File: src/rtl/clock_set_controller_pkg.sv
// Shared definitions for the clock time-set sequencer and the display scanner.
//   state_t      : FSM state codes, also driven out on the mode port
//   HOUR_MAX/MIN_MAX : BCD wrap limits for the 12-hour clock
//   MASK_*       : blink_mask bit positions (1 = blank that digit)
package clock_set_controller_pkg;

  typedef enum logic [1:0] {
    ST_RUN     = 2'd0,
    ST_SET_HR  = 2'd1,
    ST_SET_MIN = 2'd2,
    ST_COMMIT  = 2'd3
  } state_t;

  localparam logic [7:0] HOUR_MAX = 8'h11;
  localparam logic [7:0] MIN_MAX  = 8'h59;

  localparam int unsigned DEB_W     = 20;
  localparam int unsigned BLINK_W   = 25;
  localparam int unsigned TIMEOUT_W = 32;

  localparam int unsigned MASK_W     = 6;
  localparam int unsigned MASK_SEC1  = 0;
  localparam int unsigned MASK_SEC2  = 1;
  localparam int unsigned MASK_MIN1  = 2;
  localparam int unsigned MASK_MIN2  = 3;
  localparam int unsigned MASK_HOUR1 = 4;
  localparam int unsigned MASK_HOUR2 = 5;

endpackage

File: src/rtl/clock_set_controller_button_debounce.sv
// Button debouncer: 2-FF synchroniser, stable-level counter, press pulse.
//   clk, reset : system clock, synchronous active-high reset
//   btn        : raw asynchronous button level
//   press      : one-cycle pulse when the stable level goes 0 -> 1
module button_debounce
  import clock_set_controller_pkg::*;
#(
  parameter logic [DEB_W-1:0] CYCLES = 20'd500000
) (
  input  logic clk,
  input  logic reset,
  input  logic btn,
  output logic press
);

  logic [1:0]       r_sync;
  logic             r_stable;
  logic [DEB_W-1:0] r_cnt;
  logic             r_press;

  logic w_differ;
  logic w_accept;

  // A new level is accepted on the CYCLES-th consecutive differing sample.
  assign w_differ = r_sync[1] != r_stable;
  assign w_accept = w_differ && (r_cnt == CYCLES - DEB_W'(1));

  always_ff @(posedge clk) begin
    if (reset) begin
      r_sync   <= 2'b00;
      r_stable <= 1'b0;
      r_cnt    <= '0;
      r_press  <= 1'b0;
    end else begin
      r_sync  <= {r_sync[0], btn};
      r_press <= w_accept && r_sync[1];
      if (!w_differ) begin
        r_cnt <= '0;
      end else if (w_accept) begin
        r_cnt    <= '0;
        r_stable <= r_sync[1];
      end else begin
        r_cnt <= r_cnt + DEB_W'(1);
      end
    end
  end

  assign press = r_press;

endmodule

File: src/rtl/clock_set_controller.sv
// Time-set sequencer for the 12-hour clock counter.
//   clk, reset           : system clock, synchronous active-high reset
//   btn_mode, btn_inc    : raw buttons
//   cur_hour, cur_min    : live BCD time from the counter
//   run_en               : counter enable (RUN only)
//   load, load_hour/min  : one-cycle parallel load of the edited time
//   disp_hour, disp_min  : value for the display scanner
//   blink_mask           : per-digit blank mask for the digits being edited
//   mode                 : current state code
module clock_set_controller
  import clock_set_controller_pkg::*;
#(
  parameter logic [DEB_W-1:0]     DEBOUNCE_CYCLES = 20'd500000,
  parameter logic [BLINK_W-1:0]   BLINK_DIV       = 25'd12500000,
  parameter logic [TIMEOUT_W-1:0] SET_TIMEOUT     = 32'd500000000
) (
  input  logic        clk,
  input  logic        reset,
  input  logic        btn_mode,
  input  logic        btn_inc,
  input  logic [7:0]  cur_hour,
  input  logic [7:0]  cur_min,
  output logic        run_en,
  output logic        load,
  output logic [7:0]  load_hour,
  output logic [7:0]  load_min,
  output logic [7:0]  disp_hour,
  output logic [7:0]  disp_min,
  output logic [5:0]  blink_mask,
  output logic [1:0]  mode
);

  // BCD +1 that wraps to 00 after vmax; x9 carries into the tens nibble.
  function automatic logic [7:0] bcd_inc(input logic [7:0] v, input logic [7:0] vmax);
    logic [7:0] r;
    if (v == vmax)            r = 8'h00;
    else if (v[3:0] == 4'h9)  r = {v[7:4] + 4'h1, 4'h0};
    else                      r = {v[7:4], v[3:0] + 4'h1};
    return r;
  endfunction

  logic w_mode_p;
  logic w_inc_p;

  button_debounce #(.CYCLES(DEBOUNCE_CYCLES)) u_deb_mode (
    .clk(clk), .reset(reset), .btn(btn_mode), .press(w_mode_p)
  );

  button_debounce #(.CYCLES(DEBOUNCE_CYCLES)) u_deb_inc (
    .clk(clk), .reset(reset), .btn(btn_inc), .press(w_inc_p)
  );

  state_t               r_state;
  logic [7:0]           r_shadow_hour;
  logic [7:0]           r_shadow_min;
  logic [TIMEOUT_W-1:0] r_timer;
  logic [BLINK_W-1:0]   r_blink_cnt;
  logic                 r_phase;
  logic                 r_run_en;
  logic                 r_load;
  logic [7:0]           r_load_hour;
  logic [7:0]           r_load_min;
  logic [7:0]           r_disp_hour;
  logic [7:0]           r_disp_min;
  logic [MASK_W-1:0]    r_blink_mask;

  state_t               w_state_n;
  logic [7:0]           w_shadow_hour_n;
  logic [7:0]           w_shadow_min_n;
  logic [TIMEOUT_W-1:0] w_timer_n;
  logic                 w_enter_hr;
  logic [BLINK_W-1:0]   w_blink_cnt_n;
  logic                 w_phase_n;
  logic [MASK_W-1:0]    w_mask_n;
  logic                 w_timeout;

  assign w_timeout = r_timer == SET_TIMEOUT - TIMEOUT_W'(1);

  // Next state, shadow edits and idle timer; mode press beats inc press.
  always_comb begin
    w_state_n       = r_state;
    w_shadow_hour_n = r_shadow_hour;
    w_shadow_min_n  = r_shadow_min;
    w_timer_n       = '0;
    w_enter_hr      = 1'b0;
    case (r_state)
      ST_RUN: begin
        if (w_mode_p) begin
          w_state_n       = ST_SET_HR;
          w_shadow_hour_n = cur_hour;
          w_shadow_min_n  = cur_min;
          w_enter_hr      = 1'b1;
        end
      end
      ST_SET_HR: begin
        if (w_mode_p)        w_state_n = ST_SET_MIN;
        else if (w_inc_p)    w_shadow_hour_n = bcd_inc(r_shadow_hour, HOUR_MAX);
        else if (w_timeout)  w_state_n = ST_RUN;
        else                 w_timer_n = r_timer + TIMEOUT_W'(1);
      end
      ST_SET_MIN: begin
        if (w_mode_p)        w_state_n = ST_COMMIT;
        else if (w_inc_p)    w_shadow_min_n = bcd_inc(r_shadow_min, MIN_MAX);
        else if (w_timeout)  w_state_n = ST_RUN;
        else                 w_timer_n = r_timer + TIMEOUT_W'(1);
      end
      default: w_state_n = ST_RUN;
    endcase
  end

  // Free-running blink phase, restarted whenever editing begins.
  always_comb begin
    w_blink_cnt_n = r_blink_cnt + BLINK_W'(1);
    w_phase_n     = r_phase;
    if (w_enter_hr) begin
      w_blink_cnt_n = '0;
      w_phase_n     = 1'b0;
    end else if (r_blink_cnt == BLINK_DIV - BLINK_W'(1)) begin
      w_blink_cnt_n = '0;
      w_phase_n     = ~r_phase;
    end
  end

  // Blank the pair of digits currently being edited during the phase-1 half.
  always_comb begin
    w_mask_n = '0;
    if (w_state_n == ST_SET_HR) begin
      w_mask_n[MASK_HOUR2] = w_phase_n;
      w_mask_n[MASK_HOUR1] = w_phase_n;
    end else if (w_state_n == ST_SET_MIN) begin
      w_mask_n[MASK_MIN2] = w_phase_n;
      w_mask_n[MASK_MIN1] = w_phase_n;
    end
  end

  // State, timers and registered outputs derived from the next state.
  always_ff @(posedge clk) begin
    if (reset) begin
      r_state       <= ST_RUN;
      r_shadow_hour <= 8'h00;
      r_shadow_min  <= 8'h00;
      r_timer       <= '0;
      r_blink_cnt   <= '0;
      r_phase       <= 1'b0;
      r_run_en      <= 1'b1;
      r_load        <= 1'b0;
      r_load_hour   <= 8'h00;
      r_load_min    <= 8'h00;
      r_disp_hour   <= cur_hour;
      r_disp_min    <= cur_min;
      r_blink_mask  <= '0;
    end else begin
      r_state       <= w_state_n;
      r_shadow_hour <= w_shadow_hour_n;
      r_shadow_min  <= w_shadow_min_n;
      r_timer       <= w_timer_n;
      r_blink_cnt   <= w_blink_cnt_n;
      r_phase       <= w_phase_n;
      r_run_en      <= w_state_n == ST_RUN;
      r_load        <= w_state_n == ST_COMMIT;
      r_load_hour   <= w_shadow_hour_n;
      r_load_min    <= w_shadow_min_n;
      r_disp_hour   <= (w_state_n == ST_RUN) ? cur_hour : w_shadow_hour_n;
      r_disp_min    <= (w_state_n == ST_RUN) ? cur_min  : w_shadow_min_n;
      r_blink_mask  <= w_mask_n;
    end
  end

  assign run_en     = r_run_en;
  assign load       = r_load;
  assign load_hour  = r_load_hour;
  assign load_min   = r_load_min;
  assign disp_hour  = r_disp_hour;
  assign disp_min   = r_disp_min;
  assign blink_mask = r_blink_mask;
  assign mode       = r_state;

endmodule

File: config.mk
export PLATFORM = asap7
export DESIGN_NAME = clock_set_controller
export DESIGN_NICKNAME = d
export VERILOG_FILES = /design/src/rtl/clock_set_controller_pkg.sv /design/src/rtl/clock_set_controller_button_debounce.sv /design/src/rtl/clock_set_controller.sv
export SDC_FILE = /design/constraint.sdc
export NUM_CORES = 1
export LEC_CHECK = 0
export BUFFER_PORTS_ARGS = -buffer_cell BUFx2_ASAP7_75t_R
export CAP_MARGIN = 15
export CORE_MARGIN = 1.2
export CORE_UTILIZATION = 35
export CORNER = WC
export DETAILED_ROUTE_END_ITERATION = 10
export PLACE_DENSITY = 0.65
export SYNTH_ARGS = -nofsm -noshare
export SYNTH_HDL_FRONTEND = slang
export SYNTH_SLANG_ARGS = --single-unit
File: constraint.sdc
# times in ps, capacitances in fF
create_clock -name clk -period 715 [get_ports clk]
set_input_delay 71.5 -clock clk [delete_from_list [all_inputs] [get_ports clk]]
set_output_delay 71.5 -clock clk [all_outputs]
set_load 1 [all_outputs]
== After elaboration in Yosys (flattened, before gate mapping) ==
Index checks and enable logic that the tools add are counted.

* $add $sub $neg: 8
* $mul: 0
* Div/mod/pow operators: 0
* $lt $le $gt $ge: 0
* Eq/ne operators: 15
* Shift operators: 0
* Muxes and demuxes: 26
* Bitwise operators: 6
* Reduce and logical (&&, ||, !) cells: 15

{| class="wikitable"
|+ Operators by type and width
! operator !! count
|-
| $mux 8 || 14
|-
| $add 20x1->20 const B || 2
|-
| $eq 20x19->1 const B || 2
|-
| $add 32x1->32 const B || 1
|-
| $eq 32x29->1 const B || 1
|-
| $pmux 8 s2 || 2
|-
| $add 25x1->25 const B || 1
|-
| $eq 25x24->1 const B || 1
|-
| $add 4x1->4 const B || 4
|-
| $reduce_or 3->1 || 4
|-
| $mux 2 || 5
|-
| $eq 4x4->1 const B || 2
|-
| $eq 8x5->1 const B || 1
|-
| $eq 8x7->1 const B || 1
|-
| $eq 2x2->1 const B || 3
|-
| $not 1->1 || 6
|-
| $pmux 2 s3 || 1
|-
| $reduce_or 5->1 || 1
|-
| $eq 2x1->1 const B || 2
|-
| $logic_and 1x1->1 || 4
|-
| $logic_not 2->1 || 2
|-
| $mux 1 || 4
|-
| $reduce_and 2->1 || 2
|-
| $reduce_or 2->1 || 2
|-
| $ne 1x1->1 || 2
|}

* Flip-flop bits (word level): 146
* Bits in latches: 0
* RAM bits: 0
* Bits in read-only memories: 0
* Output and inout port bits: 42
* Logic and storage cells: 91
* Memories: 0

== Logic depth before layout (Yosys ltp) ==
Gate-level depths: netlist of run 1.

* Depth after elaboration: 8
* Gate-level depth with buffers: 10

== Modules after synthesis ==
Synthesis of run 1 repeated with hierarchy kept, for this count alone.

* Cells, all modules: 784
* Area total of the unflattened synthesis: 102.220 µm²

{| class="wikitable"
|+ Modules (own cells, without submodules)
! module !! times used !! cells each !! area each (µm²) !! sequential area each (µm²)
|-
| clock_set_controller || 1 || 536 || 68.628 || 27.994
|-
| button_debounce || 2 || 124 || 16.796 || 6.998
|}

== Worst setup path before layout of run 1 ==
No wires, ideal clock.

* Path kind: flip-flop to flip-flop
* Start point: register u_deb_inc.r_cnt[0]
* End point: register u_deb_inc.r_cnt[19]
* Setup time: 27.6 ps
* Arrival time: 533.1 ps
* Data required time: 687.4 ps
* Setup slack: 154.3 ps
* Stages on the path, launching flop included: 7
* Buffers on the path: 0
* Clock period less this slack: 560.7 ps
* Cells stage by stage: DFFHQNx1 -> OR5x2 -> OR5x2 -> OR5x2 -> OR3x1 -> XOR2x2 -> AND2x4

* Word-level cells in the longest chain between the ends: 3
* Elaborated cells on any way between the ends: 4
* Classes of those cells: add/sub (1); eq/ne (1); reduce/logical (2)

{| class="wikitable"
|+ RTL lines
! item !! RTL line !! source
|-
| start: declaration || clock_set_controller_button_debounce.sv:18 || <nowiki>logic [DEB_W-1:0] r_cnt;</nowiki>
|-
| start signal: assignment || clock_set_controller_button_debounce.sv:43 || <nowiki>r_cnt <= r_cnt + DEB_W'(1);</nowiki>
|-
| branches (longest 3 deep; another with $add 20x1->20) || - ||
|}

Parallel ways; which one is timed is not known.
A chain may end at the register's enable or synchronous reset.

== Worst setup path in the final report of run 1 ==
Ends and elaborated chain as after synthesis.

==> results of run 1 <==
==> layout make-up <==
class | count | area (um^2) | share of cell area [%]
Multi-Input combinational cell | 488 | 51.5 | 46.0
Sequential cell | 144 | 42.0 | 37.5
Timing Repair Buffer | 83 | 6.05 | 5.40
Clock buffer | 24 | 5.23 | 4.67
Tap cell | 122 | 3.56 | 3.17
Inverter | 67 | 2.96 | 2.64
Clock inverter | 7 | 0.700 | 0.624
Tie cell | 2 | 0.0875 | 0.0780
==> placed cells by master (no fill, tap or decap), types with 21 or more instances in the layout <==
cell      count
OR2x2        25
BUFx2        85
OR3x1        50
DFFHQNx1    144
AND3x1       86
OA21x2       24
INVx1        65
NAND2x1      63
XOR2x2       21
OAI21x1      24
OR4x1        23
AND2x2       43
==> worst min-delay path, cell delays in order <==
cell    delay [ps]
BUFx2           23
BUFx2           27
AND2x2          28
==> state kept, by name (all words and copies together), names as in the netlist, 2 cells and up <==
signal             count
u_deb_inc.r_sync       2
u_deb_inc.r_cnt       20
load_min               8
u_deb_mode.r_sync      2
disp_min               8
blink_mask             2
r_timer               32
r_blink_cnt           25
u_deb_mode.r_cnt      20
mode                   2
load_hour              8
disp_hour              8
==> per-layer routing <==
| metal | track usage, % | vias up | share of wire (%) |
|---|---|---|---|
| M5 | 1.64 | 0 | 1.9 |
| M6 | 0 | 0 | 0 |
| M7 | 0 | - | 0 |
| M3 | 11.5 | 253 | 48 |
| M2 | 13.4 | 3456 | 43 |
| M4 | 1.72 | 39 | 7.3 |
| M1 | - | 2692 | - |
==> power groups by stage <==
| stage | combinational, uW | clock [uW] | sequential, uW |
|---|---|---|---|
| floorplan | 7.22 | 0 | 196 |
| global placement | 10.7 | 0 | 196 |
| CTS | 11.6 | 205 | 190 |
| finish | 11.9 | 203 | 190 |
| global route | 12.6 | 211 | 190 |
| detailed placement | 10.6 | 0 | 196 |
==> per-stage QoR <==
stage / cell area [um^2] / setup slack (ps) / cells / total power (uW)
finish: 112 / 140 / 937 / 405
global route: 112 / 128 / 937 / 413
CTS: 112 / 140 / 931 / 407
detailed placement: 105 / 140 / 888 / 207
global placement: 105 / 144 / 888 / 207
floorplan: 99.4 / 154 / 738 / 204
==> worst max path at each step <==
stage | start | endpoint | slack [ps] | cells past startpoint
finish | u_deb_inc.r_cnt[0]$_SDFF_PP0_ | u_deb_inc.r_cnt[19]$_SDFF_PP0_ | 140 | 6
CTS | u_deb_inc.r_cnt[0]$_SDFF_PP0_ | u_deb_inc.r_cnt[19]$_SDFF_PP0_ | 140 | 6
global route | u_deb_inc.r_cnt[0]$_SDFF_PP0_ | u_deb_inc.r_cnt[19]$_SDFF_PP0_ | 128 | 6
detailed placement | u_deb_inc.r_cnt[0]$_SDFF_PP0_ | u_deb_inc.r_cnt[19]$_SDFF_PP0_ | 140 | 6
global placement | u_deb_inc.r_cnt[0]$_SDFF_PP0_ | u_deb_inc.r_cnt[19]$_SDFF_PP0_ | 144 | 6
floorplan | u_deb_inc.r_cnt[0]$_SDFF_PP0_ | u_deb_inc.r_cnt[19]$_SDFF_PP0_ | 154 | 6
==> cell families (layout without fill, tap and decap cells) <==
group | count (synthesis) | in the layout
compound gates | 113 | 113
xor+xnor | 29 | 29
buf+inv | 104 | 181
flops | 144 | 144
other cells | 1 | 2
simple gates | 346 | 346
==> summary.md, run 1 <==
## Outcome
• outcome: finished, final reports clean

## Logic synthesis
• synthesized area per cell: 0.135 um^2
• number of register bits inferred by synthesis: 144
• proportion of register bits with asynchronous set or reset after synthesis: 0%
• cell count after synthesis: 737
• count of yosys warnings during synthesis: 1
• parity-gate share of the synthesized area counting xor and xnor cells: 4.68%
• fraction of the yosys area taken by sequential cells: 42.3%
• area share of and/or/nand/nor cells after synthesis: 32.1%
• most used flip-flop cell after synthesis: DFFHQNx1
• area share of the largest cell type after synthesis: 42.3%
• number of unique standard cell types used by synthesis: 39
• list of most frequent post-synthesis cells: DFFHQNx1, AND3x1, INVx1
• synthesized-area fraction occupied by adder cells: 0%
• summed instance area of the synthesized netlist: 99.4 um^2
• most repeated cell in the gate-level netlist after synthesis: DFFHQNx1
• largest family of logic cells by synthesized area: simple AND/OR/NAND/NOR gates
• post-synthesis cell type with the largest combined area: DFFHQNx1
• biggest area contributors in the synthesized netlist: DFFHQNx1, AND3x1, NAND2x1
• fraction of the mapped netlist area in compound gates: 15.0%

## Setup path
• Worst Setup End Kind: register
• worst r2r src: u_deb_inc.r_cnt[0]$_SDFF_PP0_
• slack of the worst reg-to-reg path: 140 ps
• required time at the endpoint of the critical path: 817 ps
• startpoint-to-endpoint class of the critical path: register to register
• CP startpoint kind: register
• top cell family by delay on the critical path: simple AND/OR/NAND/NOR gates
• number of buffer and inverter instances along the worst setup path: 0
• maximum fanout count along the critical path: 6
• worst path arrival time: 677 ps
• most prevalent standard cell on the critical path: OR5x2
• standard cell with the maximum stage delay on the critical path: OR5x2
• peak per-stage delay on the critical path: 108 ps
• r2r worst-path depth: 6
• CP Cell Sequence: OR5x2 > OR5x2 > OR5x2 > OR3x1 > XOR2x2 > AND2x4
• critical register-to-register path endpoint: u_deb_inc.r_cnt[19]$_SDFF_PP0_

## Global route
• via count of the first global-routing pass: 6032
• total congestion overflow: 0
• overall track demand over capacity in global routing: 5.78%
• maximum number of pins on one net before global-route repair: 24
• global-route wire length before repair: 2840 um

## Detailed routing
• M2 routed wirelength after detailed routing: 743 um
• number of vias in the routed layout: 6440
• routed length on M3: 839 um
• average via count per standard cell: 6.87
• drt drc: 0
• final WL: 1750 um
• sum of M4 wire segment lengths after detailed routing: 127 um
• Avg WL per Cell: 1.86 um
• drt pass-1 iters: 3
• number of DRC violations after detailed-routing iteration 0: 151
• count of nets left with antenna violations after detail routing: 0

## Floorplan
• Core Region: 277 um^2
• boundary pin count: 62
• Chip Height: 19.2 um
• standard-cell rows: 61
• Total Die Area: 371 um^2
• effective utilization at floorplan: 35.9%
• die width: 19.2 um

## Worst hold path
• worst hold path cell count: 3
• critical hold path startpoint: btn_inc
• Hold EP: u_deb_inc.r_sync[0]$_SDFF_PP0_
• Hold Crit Class: primary input to register

## Power and ir drop
• sequential share of power: 47.0%
• Leakage Power: 1.46 uW
• Switching Power: 82.5 uW
• Logic pwr share: 2.9%
• worst ir drop on vdd: 1.49 mV
• Clock Power Share: 50.1%
• pwr/cell area: 3610 nW/um^2
• internal power consumption: 321 uW
• switching share of total power: 20.4%

## Flow run
• MaxCap Viol Count: 0

## Timing
• Slew Limit Fails: 0
• slew at the pin closest to its max-slew limit: 217 ps
• Sum Neg Setup Slack: 0 ps
• minimum clock period: 575 ps
• number of failing setup endpoints in the final timing report: 0
• Fmax: 1.74 GHz
• post-route clock skew: 9.21 ps
• Hold WS: 5.71 ps
• tightest slew margin relative to the limit: 32.2%
• Hold Vio Cnt, Final: 0
• post-route clock period utilization: 80.5%
• unrepaired setup endpoints after global routing: false

## Clock network
• deepest clock path buffer count: 2
• maximum level of the CTS H-tree: 4
• clock tree from TritonCTS: built
• post-CTS setup repair buffer count: 0
• clock network latency to the later pin of the worst-skew pair: 125 ps
• Clock Sinks: 144
• clock tree root buffer cell: BUFx4
• clock transition at the registers of the reported paths: 22 ps
• hold buffers post-CTS: 12
• total CTS buffers: 17
• Post-CTS Resized: 0

## Placement
• Placer Congestion: 0.537
• Post-DP HPWL: 1250 um
• buffers added on ports: 59

## Cells and area
• Final nets: 823
• Final Core Density: 40.5%
• area added between synthesis and finish: 12.8%
• final-layout fill cell count: 1293
• fraction of final layout cells with drive strength greater than 1: 33.9%
• number of inserted diodes: 0

(Power assumes the default switching activity.)
==> run 2: changes to the inputs <==
==> constraint.sdc (replaced) <==
# times in ps, capacitances in fF
create_clock -name clk -period 540 [get_ports clk]
set_input_delay 54 -clock clk [delete_from_list [all_inputs] [get_ports clk]]
set_output_delay 54 -clock clk [all_outputs]
set_load 1 [all_outputs]
==> run 2 against run 1 <==
First-iteration DRC count increased by 32%; clock power increased by 36%; worst setup slack got worse by 120 ps; sequential cell count unchanged; combinational power increased by 47%; routed wire length increased by 3.0%; non-clock buffer count increased by 57; critical path type unchanged; sequential share of layout area decreased by 1.4 points; largest cell class unchanged.
==> summary.md, run 2 (synthesis results as in run 1) <==
## Setup path
• most prevalent standard cell on the critical path: OR5x2
• number of buffer and inverter instances along the worst setup path: 0
• r2r worst-path depth: 6
• critical register-to-register path endpoint: u_deb_inc.r_cnt[19]$_SDFF_PP0_
• required time at the endpoint of the critical path: 642 ps
• worst r2r src: u_deb_inc.r_cnt[3]$_SDFF_PP0_
• Worst Setup End Kind: register
• peak per-stage delay on the critical path: 92 ps
• CP Cell Sequence: OR5x2 > OR5x2 > OR5x2 > OR3x1 > XOR2x2 > AND2x4
• cell count along the critical path: 6
• startpoint-to-endpoint class of the critical path: register to register
• standard cell with the maximum stage delay on the critical path: OR5x2
• worst path arrival time: 618 ps
• slack of the worst reg-to-reg path: 24 ps
• CP startpoint kind: register
• maximum fanout count along the critical path: 3
• top cell family by delay on the critical path: simple AND/OR/NAND/NOR gates

## Global route
• GR Layer Usage M2: 13.9%
• total congestion overflow: 0
• overall track demand over capacity in global routing: 5.90%
• global routing's busiest layer: M2
• maximum number of pins on one net before global-route repair: 24
• via count of the first global-routing pass: 6261
• global-route M3 utilization: 11.7%
• M4 demand-to-capacity share in global routing: 1.61%
• global-route wire length before repair: 2900 um

## Clock network
• clock tree root buffer cell: BUFx4
• clock tree from TritonCTS: built
• Clock Sinks: 144
• deepest clock path buffer count: 2
• clock transition at the registers of the reported paths: 24 ps
• clock network latency to the later pin of the worst-skew pair: 124 ps
• post-CTS setup repair buffer count: 0
• Post-CTS Resized: 0
• maximum level of the CTS H-tree: 4
• total CTS buffers: 17

## Timing
• tightest slew margin relative to the limit: 34.3%
• number of failing setup endpoints in the final timing report: 0
• Hold WS: 13.0 ps
• post-route clock skew: 9.08 ps
• Fmax: 1.94 GHz
• post-route clock period utilization: 95.6%
• slew at the pin closest to its max-slew limit: 210 ps
• Slew Limit Fails: 0
• slack of the critical path: 23.9 ps
• unrepaired setup endpoints after global routing: false
• Hold Vio Cnt, Final: 0
• Sum Neg Setup Slack: 0 ps
• minimum clock period: 516 ps

## Power and ir drop
• Logic pwr share: 3.2%
• Leakage Power: 1.56 uW
• total power: 545 uW
• Clock Power Share: 50.7%
• internal power consumption: 440 uW
• switching share of total power: 19.1%
• pwr/cell area: 4680 nW/um^2
• worst ir drop on vdd: 1.97 mV
• Switching Power: 104 uW
• sequential share of power: 46.1%

## Floorplan
• Chip Height: 19.2 um
• Total Die Area: 371 um^2
• boundary pin count: 62
• standard-cell rows: 61
• Core Region: 277 um^2
• effective utilization at floorplan: 35.9%
• die width: 19.2 um

## Cells and area
• Final Core Density: 42.2%
• leading cell types in the layout, fill and taps excluded: DFFHQNx1, BUFx2, AND3x1, INVx1, NAND2x1
• area added between synthesis and finish: 17.3%
• leading cell type in the layout, fill and taps excluded: DFFHQNx1
• leading registers by flop count: r_timer: 32 flops, r_blink_cnt: 25 flops
• fraction of final layout cells with drive strength greater than 1: 38.3%
• Biggest register: r_timer
• final-layout fill cell count: 1304
• max FFs per register: 32
• number of inserted diodes: 0
• Final nets: 880

## Worst hold path
• critical hold path startpoint: cur_min[7]
• Hold EP: disp_min[7]$_DFF_P_
• worst hold path cell count: 4
• Hold Crit Class: primary input to register

## Detailed routing
• final WL: 1800 um
• average via count per standard cell: 6.79
• drt pass-1 iters: 4
• drt drc: 0
• number of DRC violations after detailed-routing iteration 0: 199
• Avg WL per Cell: 1.81 um
• count of nets left with antenna violations after detail routing: 0
• number of vias in the routed layout: 6760

## Outcome
• outcome: finished, final reports clean

## Placement
• Post-DP HPWL: 1300 um
• buffers added on ports: 59
• post-placement worst setup slack: 24.2 ps
• Placer Congestion: 0.518

## Flow run
• MaxCap Viol Count: 0

## run 2: changes by cell type in the layout (fill, tap and decap cells not counted)
cell    before  now
INVx5        2    1
BUFx4f       0    4
INVx6        3    1
INVx3        2    0
BUFx2       85  141
BUFx6f       0    1
BUFx10      18   19
BUFx3        0    1
## run 2: layout make-up
| type | instances | area [um^2] | share of cell area [%] |
|---|---|---|---|
| clock inverter | 2 | 0.219 | 0.188 |
| inverter | 67 | 2.96 | 2.54 |
| tie | 2 | 0.0875 | 0.0750 |
| multi-input combinational | 488 | 51.5 | 44.2 |
| timing repair buffer | 140 | 10.3 | 8.83 |
| sequential | 144 | 42.0 | 36.0 |
| tap | 122 | 3.56 | 3.05 |
| clock buffer | 30 | 5.98 | 5.13 |
## run 2: how the worst max path moves through the flow
stage,slack [ps],endpoint,start
finish,24,u_deb_inc.r_cnt[19]$_SDFF_PP0_,u_deb_inc.r_cnt[3]$_SDFF_PP0_
detailed placement,24,u_deb_inc.r_cnt[19]$_SDFF_PP0_,u_deb_inc.r_cnt[3]$_SDFF_PP0_
global route,15,r_timer[30]$_SDFF_PP0_,r_timer[2]$_SDFF_PP0_
global placement,26,u_deb_inc.r_cnt[19]$_SDFF_PP0_,u_deb_inc.r_cnt[3]$_SDFF_PP0_
CTS,23,u_deb_inc.r_cnt[19]$_SDFF_PP0_,u_deb_inc.r_cnt[3]$_SDFF_PP0_
floorplan,-21,u_deb_inc.r_cnt[19]$_SDFF_PP0_,u_deb_inc.r_cnt[0]$_SDFF_PP0_
## run 2: metal layers
metal / routed length (um) / share of wire, % / vias up
M1: - / - / 2807
M2: 774 / 43 / 3667
M3: 851 / 47 / 245
M4: 136 / 7.6 / 41
M5: 35 / 1.9 / 0
M6: 0 / 0 / 0
M7: 0 / 0 / -
## run 2: power by group through the flow
stage | Clock [uW] | Sequential, uW | Combinational (uW)
floorplan | 0 | 260 | 9.26
global placement | 0 | 260 | 14.8
detailed placement | 0 | 260 | 14.9
CTS | 280 | 251 | 17.6
global route | 288 | 251 | 18.5
finish | 277 | 251 | 17.5
## run 2: metrics by stage
step                cell area, um^2  std cells
floorplan                      99.4        738
global placement                108        935
detailed placement              108        935
CTS                             117        995
global route                    117        995
finish                          117        995
## run 2: tightest hold or removal path, stage by stage
cell     delay, ps
BUFx2           23
BUFx2           29
AO211x2         28
OA21x2          23
## run 2: repair_timing
item | in CTS | in global routing
endpoints found under the hold margin | 19 | 0
hold buffers | 28 | 0
setup endpoints to repair | 0 | 0
==> run 3: changes to the inputs <==
--- a/config.mk
+++ b/config.mk
@@ -11,6 +11,7 @@
 export CORE_UTILIZATION = 35
 export CORNER = WC
 export DETAILED_ROUTE_END_ITERATION = 10
+export GPL_TIMING_DRIVEN = 0
 export PLACE_DENSITY = 0.65
 export SYNTH_ARGS = -nofsm -noshare
 export SYNTH_HDL_FRONTEND = slang
==> run 3 against run 2 <==
Design area grew 0.95%; critical path depth is the same; first-iteration DRC count shrank 34%; sequential cell count is the same; non-clock buffer count grew 6; cell count grew 0.60%; combinational power is essentially flat; worst setup slack lost 18 ps; clock skew grew 0.18 ps; critical path type unchanged; critical endpoint unchanged.
==> summary.md, run 3 (synthesis results as in run 1) <==
## Outcome
• outcome: finished, final reports clean

## Floorplan
• effective utilization at floorplan: 35.9%
• die width: 19.2 um
• boundary pin count: 62
• Total Die Area: 371 um^2
• Core Region: 277 um^2
• standard-cell rows: 61
• Chip Height: 19.2 um

## Timing
• Slew Limit Fails: 0
• Hold Vio Cnt, Final: 0
• tightest slew margin relative to the limit: 61.9%
• minimum clock period: 534 ps
• unrepaired setup endpoints after global routing: true
• slew at the pin closest to its max-slew limit: 122 ps
• Fmax: 1.87 GHz
• Sum Neg Setup Slack: 0 ps
• number of failing setup endpoints in the final timing report: 0
• post-route clock period utilization: 98.9%
• Hold WS: 11.2 ps
• post-route clock skew: 9.27 ps

## Global route
• maximum number of pins on one net before global-route repair: 17
• total congestion overflow: 0
• M4 demand-to-capacity share in global routing: 1.70%
• global-route wire length before repair: 2950 um
• via count of the first global-routing pass: 6172
• global routing's busiest layer: M2
• global-route M3 utilization: 11.6%
• overall track demand over capacity in global routing: 6.04%
• GR Layer Usage M2: 14.8%

## Power and ir drop
• Logic pwr share: 3.3%
• switching share of total power: 22.2%
• Clock Power Share: 50.0%
• sequential share of power: 46.8%
• Switching Power: 119 uW
• worst ir drop on vdd: 1.99 mV
• internal power consumption: 417 uW
• pwr/cell area: 4570 nW/um^2
• Leakage Power: 1.57 uW

## Clock network
• deepest clock path buffer count: 2
• clock tree root buffer cell: BUFx4
• clock transition at the registers of the reported paths: 25 ps
• maximum level of the CTS H-tree: 4
• Clock Sinks: 144
• clock tree from TritonCTS: built
• clock network latency to the later pin of the worst-skew pair: 124 ps
• total CTS buffers: 17

## Detailed routing
• Avg WL per Cell: 1.83 um
• count of nets left with antenna violations after detail routing: 0
• number of vias in the routed layout: 6813
• drt drc: 0
• number of DRC violations after detailed-routing iteration 0: 132
• average via count per standard cell: 6.81
• drt pass-1 iters: 4
• final WL: 1830 um

## Cells and area
• number of inserted diodes: 0
• leading cell type in the layout, fill and taps excluded: DFFHQNx1
• leading registers by flop count: r_timer: 32 flops, r_blink_cnt: 25 flops
• Multi-input gate area: 51.5 um^2
• area added between synthesis and finish: 18.5%
• footprint of the flip-flops and latches: 42.0 um^2
• final-layout fill cell count: 1318
• final non-filler cell total: 1001
• max FFs per register: 32
• leading cell types in the layout, fill and taps excluded: DFFHQNx1, BUFx2, AND3x1, INVx1, NAND2x1
• Final Core Density: 42.6%
• fraction of final layout cells with drive strength greater than 1: 38.8%
• Final nets: 886
• Biggest register: r_timer

## Setup path
• slack of the worst reg-to-reg path: 6 ps
• Worst Setup End Kind: register
• required time at the endpoint of the critical path: 641 ps
• worst path arrival time: 636 ps
• startpoint-to-endpoint class of the critical path: register to register
• maximum fanout count along the critical path: 4
• CP startpoint kind: register

## Flow run
• MaxCap Viol Count: 0

## Placement
• Post-DP HPWL: 1290 um
• Placer Congestion: 0.522
• buffers added on ports: 58
• dpl cells: 918

## Worst hold path
• Hold Crit Class: primary input to register

## run 3: cell types whose count changed in the layout (fill, tap and decap cells not counted), sizes merged
cell     before  now
INV          69   75
CKINVDC       0    4
BUF         170  166
## run 3: timing repair
| item | in CTS | in global routing |
|---|---|---|
| hold endpoints to repair | 19 | 3 |
| pin swaps | 7 | 3 |
| hold buffers | 28 | 1 |
| setup buffers | 13 | 9 |
| endpoints found under the setup margin | 23 | 8 |
| gates resized for setup | 0 | 1 |
## run 3: metal layers
metal	vias to the layer above	routed length, um
M3	278	862
M5	0	30
M2	3679	801
M4	37	132
M6	0	0
M1	2819	-
M7	-	0
## run 3: per-stage QoR
stage	cell area, um^2	total power [uW]	worst slack (ps)
after floorplan	99.4	269	-20.7
final	118	538	5.79
after global routing	118	550	-4.01
after detailed placement	107	274	-38.4
after global placement	107	274	-38.6
after CTS	117	541	-6.92
## run 3: final cells by class
type	count	area share, %
tie cells	2	0.0743
flip-flops and latches	144	35.7
repair buffers	109	6.75
inverters	67	2.51
clock inverters	12	1.78
clock buffers	20	3.98
well taps	122	3.02
multi-input cells	488	43.8
plain buffers	37	2.43
## run 3: power groups by stage
stage,clock [uW],combinational (uW),sequential [uW]
after global placement,0,14.4,260
after CTS,272,17.4,251
after floorplan,0,9.26,260
after detailed placement,0,14.4,260
final,269,17.5,251
after global routing,280,18.5,251
## run 3: worst max-delay path, cell delays in order, from the launching register on
cell,delay [ps]
DFFHQNx1,85
OR5x2,94
OR5x2,94
OR5x2,101
OR3x1,57
XOR2x2,54
AND2x4,26
## run 3: final timing paths
check	startpoint	end	depth (start not counted)
setup / recovery	u_deb_inc.r_cnt[4]$_SDFF_PP0_	u_deb_inc.r_cnt[19]$_SDFF_PP0_	6
hold / removal	cur_min[6]	disp_min[6]$_DFF_P_	4
setup reg to reg	u_deb_inc.r_cnt[4]$_SDFF_PP0_	u_deb_inc.r_cnt[19]$_SDFF_PP0_	6
hold reg to reg	u_deb_inc.r_sync[0]$_SDFF_PP0_	u_deb_inc.r_sync[1]$_SDFF_PP0_	1
